--- src/rtl/divider16_pkg.sv ---
// rtl/divider16_pkg.sv - shared ALU divider types: state encoding, width defaults, status bit indices
package divider16_pkg;
  localparam int DEF_WIDTH   = 16;
  localparam int DEF_INSTR_W = 16;

  // Bit positions inside div_status; the multiplier's mul_status uses the same layout
  localparam int STATUS_BUSY = 1;
  localparam int STATUS_DONE = 0;

  typedef enum logic [1:0] {
    ST_IDLE = 2'd0,
    ST_RUN  = 2'd1,
    ST_DONE = 2'd2
  } div_state_t;
endpackage

--- src/rtl/divider16_div_step.sv ---
// rtl/divider16_div_step.sv - one combinational radix-2 restoring division iteration
module divider16_div_step #(
  parameter int W = 16
) (
  input  logic [W-1:0] i_r,
  input  logic         i_a_msb,
  input  logic [W-1:0] i_b,
  output logic [W-1:0] o_r_next,
  output logic         o_q_bit
);
  logic [W:0] w_shift;
  logic [W:0] w_diff;

  // The partial remainder is always below B, so a W+1-bit difference cannot
  // overflow and its top bit is exactly the borrow (shifted value < B).
  assign w_shift  = {i_r, i_a_msb};
  assign w_diff   = w_shift - {1'b0, i_b};
  assign o_q_bit  = ~w_diff[W];
  assign o_r_next = o_q_bit ? w_diff[W-1:0] : w_shift[W-1:0];
endmodule

--- src/rtl/divider16.sv ---
// rtl/divider16.sv - iterative restoring unsigned divider, one quotient bit per cycle
module divider16
  import divider16_pkg::*;
#(
  parameter int WIDTH   = DEF_WIDTH,
  parameter int INSTR_W = DEF_INSTR_W
) (
  input  logic               clk,
  input  logic               rst_n,
  input  logic [INSTR_W-1:0] instr,
  input  logic [WIDTH-1:0]   A,
  input  logic [WIDTH-1:0]   B,
  output logic               ready,
  output logic [WIDTH-1:0]   quotient,
  output logic [WIDTH-1:0]   remainder,
  output logic [1:0]         div_status,
  output logic [INSTR_W-1:0] ex_instr_out
);
  localparam int CNT_W = $clog2(WIDTH);

  div_state_t         r_state;
  div_state_t         w_next_state;
  logic [CNT_W-1:0]   r_count;
  logic [WIDTH-1:0]   r_dividend;
  logic [WIDTH-1:0]   r_divisor;
  logic [WIDTH-1:0]   r_part;
  logic [WIDTH-1:0]   r_quotient;
  logic [WIDTH-1:0]   r_remainder;
  logic [INSTR_W-1:0] r_tag;
  logic [WIDTH-1:0]   w_part_next;
  logic               w_q_bit;
  logic               w_accept;
  logic               w_last;

  divider16_div_step #(.W(WIDTH)) u_step (
    .i_r      (r_part),
    .i_a_msb  (r_dividend[WIDTH-1]),
    .i_b      (r_divisor),
    .o_r_next (w_part_next),
    .o_q_bit  (w_q_bit)
  );

  assign ready    = (r_state == ST_IDLE) || (r_state == ST_DONE);
  assign w_accept = ready && (instr != '0);
  assign w_last   = (r_count == CNT_W'(WIDTH - 1));

  always_comb begin
    w_next_state = r_state;
    case (r_state)
      ST_IDLE, ST_DONE: begin
        if (w_accept) w_next_state = (B == '0) ? ST_DONE : ST_RUN;
        else          w_next_state = ST_IDLE;
      end
      ST_RUN:  if (w_last) w_next_state = ST_DONE;
      default: w_next_state = ST_IDLE;
    endcase
  end

  // Quotient bits shift into the dividend register as its bits shift out
  always_ff @(posedge clk or negedge rst_n) begin
    if (!rst_n) begin
      r_state     <= ST_IDLE;
      r_count     <= '0;
      r_dividend  <= '0;
      r_divisor   <= '0;
      r_part      <= '0;
      r_quotient  <= '0;
      r_remainder <= '0;
      r_tag       <= '0;
    end else begin
      r_state <= w_next_state;
      if (w_accept) begin
        r_dividend <= A;
        r_divisor  <= B;
        r_tag      <= instr;
        r_part     <= '0;
        r_count    <= '0;
        if (B == '0) begin
          r_quotient  <= '1;
          r_remainder <= A;
        end
      end else if (r_state == ST_RUN) begin
        r_dividend <= {r_dividend[WIDTH-2:0], w_q_bit};
        r_part     <= w_part_next;
        r_count    <= r_count + CNT_W'(1);
        if (w_last) begin
          r_quotient  <= {r_dividend[WIDTH-2:0], w_q_bit};
          r_remainder <= w_part_next;
        end
      end
    end
  end

  assign quotient                = r_quotient;
  assign remainder               = r_remainder;
  assign div_status[STATUS_BUSY] = (r_state == ST_RUN);
  assign div_status[STATUS_DONE] = (r_state == ST_DONE);
  assign ex_instr_out            = (r_state == ST_DONE) ? r_tag : '0;
endmodule

--- config.mk ---
export PLATFORM = asap7
export DESIGN_NAME = divider16
export DESIGN_NICKNAME = d
export VERILOG_FILES = /design/src/rtl/divider16_pkg.sv /design/src/rtl/divider16_div_step.sv /design/src/rtl/divider16.sv
export SDC_FILE = /design/constraint.sdc
export NUM_CORES = 1
export LEC_CHECK = 0
export ABC_AREA = 1
export ABC_CLOCK_PERIOD_IN_PS = 642
export BUFFER_PORTS_ARGS = -buffer_cell BUFx2_ASAP7_75t_R
export CAP_MARGIN = 15
export CORE_UTILIZATION = 35
export CORNER = WC
export CTS_CLUSTER_DIAMETER = 10
export CTS_CLUSTER_SIZE = 10
export DETAILED_ROUTE_END_ITERATION = 8
export SETUP_SLACK_MARGIN = 15.0
export SYNTH_ARGS = -nofsm -noshare
export SYNTH_HDL_FRONTEND = slang
export SYNTH_HIERARCHICAL = 1
export SYNTH_MINIMUM_KEEP_SIZE = 0
export SYNTH_SLANG_ARGS = --single-unit
--- constraint.sdc ---
# times in ps, capacitances in fF
create_clock -name clk -period 642 [get_ports clk]
set_input_delay 96.3 -clock clk [delete_from_list [all_inputs] [get_ports clk]]
set_output_delay 96.3 -clock clk [all_outputs]
set_load 1 [all_outputs]
# [Yosys cells after proc, flatten, opt, wreduce, memory -nomap -nowiden]
# Index checks and enable logic that the tools add are counted.
[op_classes] addsub=2 eq_ne=5 n_mux=20 bitwise=1 reduce_logical=9
[ops] operator="$mux 16" n=14
[ops] operator="$sub 17x16->17" n=1
[ops] operator="$logic_not 16->1" n=1
[ops] operator="$reduce_bool 16->1" n=1
[ops] operator="$mux 4" n=2
[ops] operator="$mux 2" n=3
[ops] operator="$add 4x1->4 const B" n=1
[ops] operator="$eq 4x4->1 const B" n=1
[ops] operator="$ne 2x1->1 const B" n=2
[ops] operator="$pmux 2 s2" n=1
[ops] operator="$reduce_bool 2->1" n=2
[ops] operator="$reduce_and 3->1" n=1
[ops] operator="$eq 2x1->1 const B" n=1
[ops] operator="$eq 2x2->1 const B" n=1
[ops] operator="$logic_not 2->1" n=1
[ops] operator="$reduce_or 2->1" n=1
[ops] operator="$logic_and 1x1->1" n=1
[ops] operator="$logic_or 1x1->1" n=1
[ops] operator="$not 1->1" n=1
[word_totals] regBits=102 input_bits=50 output_inout_bits=51 wordCells=45

# [Longest topological paths before layout]
# Gate-level depths: netlist (run 1).
[logic_depth] depth_word=5 mapped_depth=17 ltp_nobuf=16

# [Cells and area by module]
# The synthesis (run 1) kept the hierarchy.
[by_module_without_submodules] mod="divider16" n_inst=1 cells_each=582 area_each_um2=80.657 seq_area_each_um2=38.666
[by_module_without_submodules] mod="divider16_div_step" n_inst=1 cells_each=225 area_each_um2=23.036 seq_area_each_um2=0.000

# [Worst setup path before layout (run 1)]
# OpenSTA, ideal clock, no wires.
[synth_timing] kind="register to register" start="register r_dividend[15]" end="register r_remainder[5], in the netlist remainder[5]" setup_time_ps=38.2 arrival_time_ps=586.1 required_ps=603.8 path_slack_ps=17.7 path_stages_with_launch=17 path_buffers=1 synth_period_minus_slack_ps=624.3 path_cell_list="DFFASRHQNx1 > INVx1 > NOR2x1 > FAx1 > INVx1 > AOI21x1 > OAI21x1 > OAI21x1 > NAND2x1 > AOI21x1 > BUFx12f > OAI21x1 > OAI21x1 > INVx1 > NOR2x1 > NOR2x1 > OAI21x1"
[synth_between] elab_chain_len=5
[synth_rtl] element="start, declared" line="divider16.sv:24" text="logic [WIDTH-1:0] r_dividend;"
[synth_rtl] element="start signal, assigned" line="divider16.sv:83" text="r_dividend <= {r_dividend[WIDTH-2:0], w_q_bit};"
[synth_rtl] element="$sub 17x16->17" line="divider16_div_step.sv:17" text="assign w_diff = w_shift - {1'b0, i_b};"
[synth_rtl] element="$mux 16" line="divider16_div_step.sv:19" text="assign o_r_next = o_q_bit ? w_diff[W-1:0] : w_shift[W-1:0];"
[synth_rtl] element="named net w_part_next[5]" line="divider16.sv:30" text="logic [WIDTH-1:0] w_part_next;"
[synth_rtl] element="$mux 16" line="divider16.sv:86" text="if (w_last) begin"
[synth_rtl] element="$mux 16" line="divider16.sv:82" text="end else if (r_state == ST_RUN) begin"
[synth_rtl] element="$mux 16" line="divider16.sv:72" text="if (w_accept) begin"
[synth_rtl] element="end signal, assigned" line="divider16.sv:88" text="r_remainder <= w_part_next;"
[synth_rtl] element="end, declared" line="divider16.sv:28" text="logic [WIDTH-1:0] r_remainder;"
# The timed path passes the listed nets, and every way through them passes these cells. The select of a mux whose other input is x is not followed.
# A chain may end at the register's enable or synchronous reset.

# [Worst setup path in the final report (run 1)]
[layout_timing] start="register r_divisor[0]" end="register r_remainder[2], in the netlist remainder[2]"
[layout_between] elab_chain_len=5
[layout_rtl] element="start, declared" line="divider16.sv:25" text="logic [WIDTH-1:0] r_divisor;"
[layout_rtl] element="start signal, assigned" line="divider16.sv:65" text="r_divisor <= '0;"
[layout_rtl] element="start signal, assigned" line="divider16.sv:74" text="r_divisor <= B;"
[layout_rtl] element="$sub 17x16->17" line="divider16_div_step.sv:17"
[layout_rtl] element="$mux 16" line="divider16_div_step.sv:19"
[layout_rtl] element="named net w_part_next[2]" line="divider16.sv:30"
[layout_rtl] element="$mux 16" line="divider16.sv:86"
[layout_rtl] element="$mux 16" line="divider16.sv:82"
[layout_rtl] element="$mux 16" line="divider16.sv:72"
# The timed path passes the listed nets, and every way through them passes these cells. The select of a mux whose other input is x is not followed.

==> run summary, run 1 <==
GP Congestion -> 0.5487
filler cell count -> 1,584
Slew Viols, Final -> 0
Sum Neg Setup Slack -> 0 ps
Antenna diodes -> 0
core area -> 292.1 um^2
global route total overflow -> 0
Hold Slack -> 15.08 ps
Die H -> 19.21 um
clk buf depth -> 2
Chip Width -> 19.21 um
largest net degree at the start of global routing -> 68
WL M3 -> 993 um
number of routed nets with antenna violations -> 0
total power -> 0.001303 W
status -> complete, no violations
pwr dens -> 10,740 nW/um^2
Worst EP required -> 715 ps
r2r setup slk -> 46 ps
FMAX -> 1679 MHz
post-synth cell types -> 29
CTS buffer count -> 9
Comb power frac -> 0.708
final setup violation count -> 0
slew of the pin with the lowest slew margin -> 269.8 ps
crit end category -> flip-flop
Layout area overhead -> 17.03%
Total Routing Usage GR -> 0.07233
post-layout min period -> 595.6 ps
Clock transition at path regs -> 55 ps
Vias/cell -> 6.171
CTS tree -> done
post-DP HPWL -> 1.639 mm
Tcrit/Tclk final -> 0.9277
type of the worst setup path -> flip-flop to flip-flop
Worst Hold Class -> primary input to flip-flop
Avg Cell Area, Syn -> 0.1285 um^2
vias in the first global route -> 6,734
H-tree Lvls -> 3
clock sinks -> 102
routed via count -> 7,090
die area -> 369.1 um^2
Int Power -> 0.0006496 W
Final nets -> 1,069
Yosys reg bits -> 102
Sequential Power Share -> 0.227
Hold Vio Cnt, Final -> 0
Clock Latency Late Sink -> 104 ps
Mapped Cells -> 807
LEAKAGE -> 1045 nW
VDD IR-drop max -> 3666 uV
wire per inst -> 1.861 um
Startpoint Class -> flip-flop
Max FO, Critical Path -> 8
M4 wire len -> 137 um
WL final -> 2.138 mm
Seq/Total Area, Yosys -> 0.3729
io pins -> 101
area share of the largest cell type after synthesis -> 0.3729
largest cells by area after synthesis -> DFFASRHQNx1, OAI21x1, NOR2x1
Yosys top cell by area -> DFFASRHQNx1
port bufs -> 100
router iterations before antenna repair -> 3
Placement Cell Area -> 117.7 um^2
Clock Tree Root -> BUFx4
Slew Limit Headroom -> 0.1567
# DRC -> 0
Initial Util -> 0.3550
switching portion of total power -> 0.5007
drt initial violations -> 164
Worst Skew -> 10.89 ps
cell area after synthesis -> 103.7 um^2
Synth Warn # -> 33
clock network fraction of total power -> 0.065
first-pass GRT wire length -> 3.435 mm
Rows -> 63
Final Cell Area -> 121.3 um^2
max cap viols -> 0
share of layout cells above drive strength 1 -> 0.2082
RSZ-0062 raised after global routing -> no
Arr. time, crit path -> 668 ps
DRT M2 WL -> 949 um
Sw Pwr -> 0.0006524 W
[stage by stage]
step,setup slack (ps),util,cells
after floorplan,17.75,-,908
after global placement,27.09,0.4030,1120
after detailed placement,17.65,0.4030,1120
after CTS,19.85,0.4118,1137
after global routing,14.95,0.4154,1149
final,46.39,0.4154,1149
[critical path, cell delays in order, from the launching register on]
cell         delay (ps)
DFFASRHQNx1         102
INVx1                25
INVx1                17
NOR2x1               26
FAx1                 31
INVx1                29
AOI21x1              22
OAI21x1              32
OAI21x1              29
BUFx3                38
AOI211x1             33
BUFx3                53
OAI21x1              22
OAI21x1              16
INVx1                23
NOR2x1               22
NOR2x1               26
OAI21x1              19
[synth_stat cells, drive strengths merged]
cell / number
INV: 186
OAI21: 132
NOR2: 131
DFFASRHQN: 102
NAND2: 45
BUF: 39
AO21: 35
AOI21: 24
XOR2: 23
AND3: 18
AOI211: 17
AOI22: 17
OAI22: 17
XNOR2: 8
AND2: 4
MAJ: 3
NAND3: 2
FA: 1
OA21: 1
OR2: 1
TIEHI: 1
[cell usage in the layout, fill, tap and decap left out, types with 17 or more instances in the layout]
| cell | netlist | layout |
|---|---|---|
| INVx1 | 181 | 177 |
| OAI21x1 | 132 | 132 |
| AO21x1 | 35 | 35 |
| TIEHIx1 | 1 | 102 |
| NAND2x1 | 43 | 43 |
| NOR2x1 | 123 | 123 |
| AOI211x1 | 17 | 17 |
| DFFASRHQNx1 | 102 | 102 |
| AND3x1 | 18 | 18 |
| XOR2x2 | 23 | 23 |
| AOI22x1 | 17 | 17 |
| OAI22x1 | 17 | 17 |
| AOI21x1 | 24 | 24 |
| BUFx2 | 19 | 125 |
[logic make-up (layout without fill, tap and decap cells)]
| kind of cell | Yosys count | after routing | synth area share |
|---|---|---|---|
| AO/OA/AOI/OAI | 243 | 243 | 0.2825 |
| buffers and inverters | 225 | 340 | 0.1139 |
| AND/OR/NAND/NOR | 201 | 201 | 0.1766 |
| XOR/XNOR | 31 | 31 | 0.04795 |
| adder cells (fa/ha/maj) | 4 | 4 | 0.005765 |
| other | 1 | 102 | 0.0004218 |
| flip-flops | 102 | 102 | 0.3729 |
[routing by layer]
metal,GRT usage,vias to the layer above,share of wire
M7,0,-,0
M6,0,0,0
M5,0.01842,0,0.027
M4,0.01420,51,0.064
M3,0.1382,289,0.46
M2,0.1833,3917,0.44
M1,-,2833,-
[flip-flops by register name (all words and copies together), names as in the netlist]
| register | count |
|---|---|
| r_state | 2 |
| remainder | 16 |
| r_count | 4 |
| r_tag | 16 |
| r_part | 16 |
| quotient | 16 |
| r_dividend | 16 |
| r_divisor | 16 |
[power groups by stage]
| stage | combinational (W) | sequential [W] | clock (W) |
|---|---|---|---|
| after detailed placement | 0.000899 | 0.000301 | 0 |
| after CTS | 0.000901 | 0.000296 | 0.0000865 |
| after global placement | 0.000893 | 0.000300 | 0 |
| final | 0.000922 | 0.000296 | 0.0000852 |
| after floorplan | 0.000791 | 0.000295 | 0 |
| after global routing | 0.000979 | 0.000300 | 0.0000909 |
[timing repair]
| item | CTS | global route |
|---|---|---|
| cloned | 0 | 1 |
| hold buffers | 0 | 0 |
| setup buffers | 1 | 11 |
| pin swaps | 0 | 3 |
| gates resized for setup | 0 | 6 |
| setup endpoints to repair | 5 | 16 |
[worst paths after layout]
kind	to	depth (start not counted)	start
setup / recovery	remainder[2]	17	r_divisor[0]
hold / removal	r_divisor[13]	2	B[13]
setup reg to reg	remainder[2]	17	r_divisor[0]
hold reg to reg	r_dividend[4]	1	r_dividend[4]
max in group asynchronous	r_count[1]	2	rst_n
min in group asynchronous	r_divisor[13]	1	rst_n
[final cells by class]
type                            count  area [um^2]  share of cell area
Multi-Input combinational cell    479        53.17              0.4382
Timing Repair Buffer              138        10.59             0.08723
Sequential cell                   102        38.67              0.3186
Tap cell                          126        3.674             0.03028
Tie cell                          102        4.461             0.03677
Clock buffer                        9       0.9185            0.007569
Inverter                          186        8.296             0.06836
Clock inverter                      7        1.575             0.01298
(Power assumes the default switching activity.)
==> run 2, diff against run 1 <==
- ABC_CLOCK_PERIOD_IN_PS: 642 -> 688
- clock period: 642 -> 688 ps (I/O delays scaled with it)
==> run summary, run 2 (same netlist as run 1, synthesis figures left out) <==
Arr. time, crit path -> 699 ps (+31 ps)
clk buf depth -> 2 (unchanged)
final setup violation count -> 0 (unchanged)
core area -> 292.1 um^2 (unchanged)
number of routed nets with antenna violations -> 0 (unchanged)
RSZ-0062 raised after global routing -> no
port bufs -> 100 (unchanged)
M3 Usage GRT -> 0.1358 (-0.002386)
Clock Latency Late Sink -> 103 ps (about the same)
Total Routing Usage GR -> 0.07065 (-0.001682)
FMAX -> 1580 MHz (-5.9%)
slew of the pin with the lowest slew margin -> 306.5 ps (+36.69 ps)
CTS buffer count -> 9 (unchanged)
Chip Width -> 19.21 um (unchanged)
Vias/cell -> 6.137 (-0.54%)
max cap viols -> 0 (unchanged)
crit end category -> flip-flop
global route total overflow -> 0 (unchanged)
Final nets -> 1,048 (-2.0%)
largest net degree at the start of global routing -> 68 (unchanged)
post-DP HPWL -> 1.595 mm (-2.7%)
Hold Vio Cnt, Final -> 0 (unchanged)
post-layout min period -> 633.0 ps (+37.35 ps)
most common cell after layout, fill and taps aside -> INVx1
global route hottest layer -> M2
# DRC -> 0 (unchanged)
Antenna diodes -> 0 (unchanged)
CTS Hold Bufs -> 0 (unchanged)
Layout area overhead -> 15.31%
die area -> 369.1 um^2 (unchanged)
Slew Viols, Final -> 0 (unchanged)
share of layout cells above drive strength 1 -> 0.1886 (-0.01959)
Worst Hold Class -> primary input to asynchronous set/reset pin
WL final -> 2.085 mm (-2.5%)
Worst EP required -> 754 ps (+40 ps)
Sum Neg Setup Slack -> 0 ps (unchanged)
Initial Util -> 0.3550 (unchanged)
most frequent cells in the layout -> INVx1, OAI21x1, NOR2x1
vias in the first global route -> 6,613 (-1.8%)
Slew Limit Headroom -> 0.04207 (-0.1147)
LEAKAGE -> 1019 nW (-2.5%)
H-tree Lvls -> 3 (unchanged)
Final Cell Area -> 119.6 um^2 (-1.5%)
status -> complete, no violations
drt initial violations -> 141 (-14%)
routed via count -> 6,923 (-2.4%)
GP Congestion -> 0.5536 (+0.89%)
first-pass GRT wire length -> 3.357 mm (-2.3%)
Clock Tree Root -> BUFx4
global routing M4 resource utilization -> 0.01740 (+0.003203)
reg2reg path depth -> 16 (-1)
Placement Cell Area -> 116.9 um^2 (-0.68%)
grt M2 use -> 0.1787 (-0.004657)
router iterations before antenna repair -> 2 (-1)
Worst Skew -> 10.17 ps (-0.7194 ps)
Die H -> 19.21 um (unchanged)
io pins -> 101 (unchanged)
wire per inst -> 1.848 um (-0.66%)
pwr dens -> 9965 nW/um^2 (-7.2%)
CTS tree -> done
Startpoint Class -> flip-flop
Clock transition at path regs -> 55 ps (about the same)
type of the worst setup path -> flip-flop to flip-flop
clock sinks -> 102 (unchanged)
Rows -> 63 (unchanged)
total power -> 0.001192 W (-8.6%)
VDD IR-drop max -> 3133 uV (-15%)
Tcrit/Tclk final -> 0.9200 (-0.007743)
Max FO, Critical Path -> 16 (+8)
[run 2: cell count changes in the layout (fill, tap and decap cells not counted), sizes merged]
cell and delta:
BUF -20, CKINVDC -1
[run 2: per-stage QoR]
stage / std cells / worst slack (ps) / utilization / hold WS, ps
global route: 1128 / 21.30 / 0.4094 / 15.11
CTS: 1126 / 27.56 / 0.4086 / 19.91
global placement: 1110 / 46.14 / 0.4003 / 80.99
finish: 1128 / 55.04 / 0.4094 / 16.57
floorplan: 908 / 63.75 / - / 74.95
detailed placement: 1110 / 35.52 / 0.4003 / 82.17
[run 2: final timing paths]
check | from | to | slack [ps]
max | r_dividend[15] | remainder[11] | 55
min | rst_n | r_divisor[12] | 17
max reg2reg | r_dividend[15] | remainder[11] | 55
min reg2reg | r_dividend[15] | r_dividend[15] | 81
max in group asynchronous | rst_n | r_divisor[7] | 489
min in group clk | instr[7] | r_tag[7] | 22
[run 2: what timing repair did]
| action | CTS | global route |
|---|---|---|
| hold endpoints to repair | 0 | 0 |
| setup buffers | 0 | 2 |
| gates resized for setup | 0 | 0 |
| endpoints found under the setup margin | 0 | 16 |
[run 2: area by class of cell]
type | count | area, um^2
Fill cell | 1543 | 172.5
Tie cell | 102 | 4.461
Tap cell | 126 | 3.674
Timing Repair Buffer | 117 | 8.923
Multi-Input combinational cell | 479 | 53.17
Clock inverter | 6 | 1.327
Inverter | 186 | 8.252
Clock buffer | 10 | 1.094
Sequential cell | 102 | 38.67
[run 2: power by group]
group | leakage [nW] | total (W) | switching [W] | internal [W]
logic | 752 | 0.000833 | 0.000505 | 0.000326
registers | 236 | 0.000275 | 0.0000390 | 0.000236
clock network | 31.3 | 0.0000837 | 0.0000552 | 0.0000285
total | 1020 | 0.00119 | 0.000600 | 0.000591
[run 2: worst max-delay path: stages, from the launching register on]
cell and delay [ps]:
DFFASRHQNx1 106, INVx1 40, NOR2x1 40, FAx1 38, INVx1 30, AOI21x1 29, OAI21x1 27, OAI21x1 47
NAND2x1 26, AOI21x1 20, BUFx5 57, OAI21x1 26, OAI21x1 16, INVx1 24, NOR2x1 23, NOR2x1 28
OAI21x1 19
[run 2: metal layers]
metal,up-vias,wire (um)
M1,2791,-
M2,3817,932
M3,265,970
M4,50,135
M5,0,46
M6,0,0
M7,-,0
==> run 3, diff against run 2 <==
- BUFFER_PORTS_ARGS: -buffer_cell BUFx2_ASAP7_75t_R -> -buffer_cell BUFx3_ASAP7_75t_R
==> run summary, run 3 (same netlist as run 1, synthesis figures left out) <==
status -> complete, no violations
RSZ-0062 raised after global routing -> no
H-tree Lvls -> 3 (unchanged)
drt initial violations -> 144 (+2.1%)
most common cell after layout, fill and taps aside -> INVx1
pwr dens -> 9943 nW/um^2 (-0.22%)
reg2reg path depth -> 15 (-1)
clk buf depth -> 2 (unchanged)
Chip Width -> 19.21 um (unchanged)
CTS buffer count -> 9 (unchanged)
post-layout min period -> 641.9 ps (+8.921 ps)
post-DP HPWL -> 1.574 mm (-1.3%)
Slew Limit Headroom -> 0.3022 (+0.2601)
Startpoint Class -> flip-flop
max cap viols -> 0 (unchanged)
Clock Latency Late Sink -> 103 ps (about the same)
Vias/cell -> 6.247 (+1.8%)
Sw Pwr -> 0.0005988 W (-0.14%)
r2r setup slk -> 46 ps (-9 ps)
WL final -> 2.053 mm (-1.5%)
Worst Skew -> 9.965 ps (-0.2038 ps)
slew of the pin with the lowest slew margin -> 223.3 ps (-83.25 ps)
io pins -> 101 (unchanged)
Worst EP required -> 757 ps (+3 ps)
FMAX -> 1558 MHz (-1.4%)
GP Congestion -> 0.5493 (-0.78%)
largest net degree at the start of global routing -> 68 (unchanged)
Arr. time, crit path -> 711 ps (+11 ps)
Rows -> 63 (unchanged)
crit end category -> flip-flop
Die H -> 19.21 um (unchanged)
port bufs -> 100 (unchanged)
number of routed nets with antenna violations -> 0 (unchanged)
WL M3 -> 959 um (-1.1%)
VDD IR-drop max -> 3098 uV (-1.1%)
LEAKAGE -> 1083 nW (+6.3%)
Antenna diodes -> 0 (unchanged)
Max FO, Critical Path -> 7 (-9)
die area -> 369.1 um^2 (unchanged)
clock sinks -> 102 (unchanged)
Sequential Power Share -> 0.228 (-0.003)
Comb power frac -> 0.702 (+0.003)
crit-path cells -> INVx1 -> NOR2x1 -> FAx1 -> INVx1 -> AOI21x1 -> OAI21x1 -> OAI21x1 -> AOI21x1 -> XOR2x2 -> BUFx3 -> OAI21x1 -> INVx1 -> NOR2x1 -> NOR2x1 -> OAI21x1
Clock Tree Root -> BUFx4
most frequent cells in the layout -> INVx1, OAI21x1, NOR2x1
vias in the first global route -> 6,604 (-0.14%)
DRT M2 WL -> 902 um (-3.2%)
global route total overflow -> 0 (unchanged)
Int Power -> 0.0006060 W (+2.6%)
clock network fraction of total power -> 0.069 (about the same)
Cells after DPL -> 1,110 (unchanged)
switching portion of total power -> 0.4966 (-0.006671)
Crit path top cell by count -> OAI21x1
type of the worst setup path -> flip-flop to flip-flop
Worst Hold Class -> primary input to asynchronous set/reset pin
final setup violation count -> 0 (unchanged)
Tcrit/Tclk final -> 0.9330 (+0.01297)
Final Non-Filler Cells -> 1,131 (+0.27%)
Slew Viols, Final -> 0 (unchanged)
router iterations before antenna repair -> 2 (unchanged)
Layout area overhead -> 16.96%
# DRC -> 0 (unchanged)
Clock transition at path regs -> 53 ps (-2 ps)
core area -> 292.1 um^2 (unchanged)
Slowest-stage cell, CP -> DFFASRHQNx1
Final nets -> 1,051 (+0.29%)
R2R Path Start -> r_dividend[15]
routed via count -> 7,065 (+2.1%)
CTS Hold Bufs -> 0 (unchanged)
Initial Util -> 0.3550 (unchanged)
Total Routing Usage GR -> 0.07008 (-0.0005638)
share of layout cells above drive strength 1 -> 0.1910 (+0.002422)
Hold Vio Cnt, Final -> 0 (unchanged)
CP max stage delay -> 107 ps (about the same)
wire per inst -> 1.815 um (-1.8%)
reg2reg end -> remainder[0]
Sum Neg Setup Slack -> 0 ps (unchanged)
first-pass GRT wire length -> 3.324 mm (-0.98%)
filler cell count -> 1,539 (-0.26%)
CTS tree -> done
M4 wire len -> 138 um (+2.2%)
-- run 3: area by class of cell --
type / count / area, um^2 / share of cell area
Inverter: 186 / 8.252 / 0.06805
Tap cell: 126 / 3.674 / 0.03030
Clock buffer: 10 / 1.123 / 0.009257
Clock inverter: 6 / 1.298 / 0.01070
Sequential cell: 102 / 38.67 / 0.3188
Tie cell: 102 / 4.461 / 0.03679
Timing Repair Buffer: 120 / 10.63 / 0.08764
Multi-Input combinational cell: 479 / 53.17 / 0.4384
-- run 3: power groups by stage --
stage,clock (W),combinational [W],sequential (W)
final,0.0000834,0.000847,0.000275
after global routing,0.0000894,0.000901,0.000280
after floorplan,0,0.000738,0.000276
after CTS,0.0000855,0.000841,0.000276
after detailed placement,0,0.000841,0.000280
after global placement,0,0.000836,0.000279
-- run 3: timing repair --
action,in CTS,in global routing
gates resized for setup,0,1
endpoints found under the setup margin,0,16
setup buffers,0,5
-- run 3: how the worst max path moves through the flow --
stage / startpoint / cells after the start / slack (ps) / to
3_3_place_gp: r_dividend[15] / 14 / 37 / remainder[15]
3_5_place_dp: r_dividend[15] / 14 / 28 / remainder[15]
6_report: r_dividend[15] / 15 / 46 / remainder[0]
5_1_grt: r_dividend[15] / 15 / 15 / remainder[3]
4_1_cts: r_dividend[15] / 14 / 21 / remainder[15]
2_1_floorplan: r_dividend[15] / 16 / 64 / remainder[5]
-- run 3: worst max-delay path, delay by kind of cell (launching register included) --
kind / cells / cell delay (ps)
AND/OR/NAND/NOR: 3 / 87
adder cells (fa/ha/maj): 1 / 39
XOR/XNOR: 1 / 62
AO/OA/AOI/OAI: 6 / 174
flip-flops: 1 / 107
buffers and inverters: 4 / 140
-- run 3: routing by layer --
metal / part of all wire / global-route usage / vias to the layer above
M1: - / - / 2797
M4: 0.067 / 0.01762 / 53
M6: 0 / 0 / 0
M3: 0.47 / 0.1342 / 274
M5: 0.025 / 0.01630 / 0
M2: 0.44 / 0.1750 / 3941
M7: 0 / 0 / -
-- run 3: through the flow --
step,hold WS [ps],cell area [um^2],total power (W),util,setup WS [ps]
3_5_place_dp,82.09,118.4,0.001120,0.4052,28.27
2_1_floorplan,74.95,108.1,0.001014,-,63.75
3_3_place_gp,81.13,118.4,0.001116,0.4052,37.08
4_1_cts,16.08,120.8,0.001202,0.4135,20.64
5_1_grt,10.91,121.3,0.001270,0.4152,14.56
6_report,16.23,121.3,0.001206,0.4152,46.12
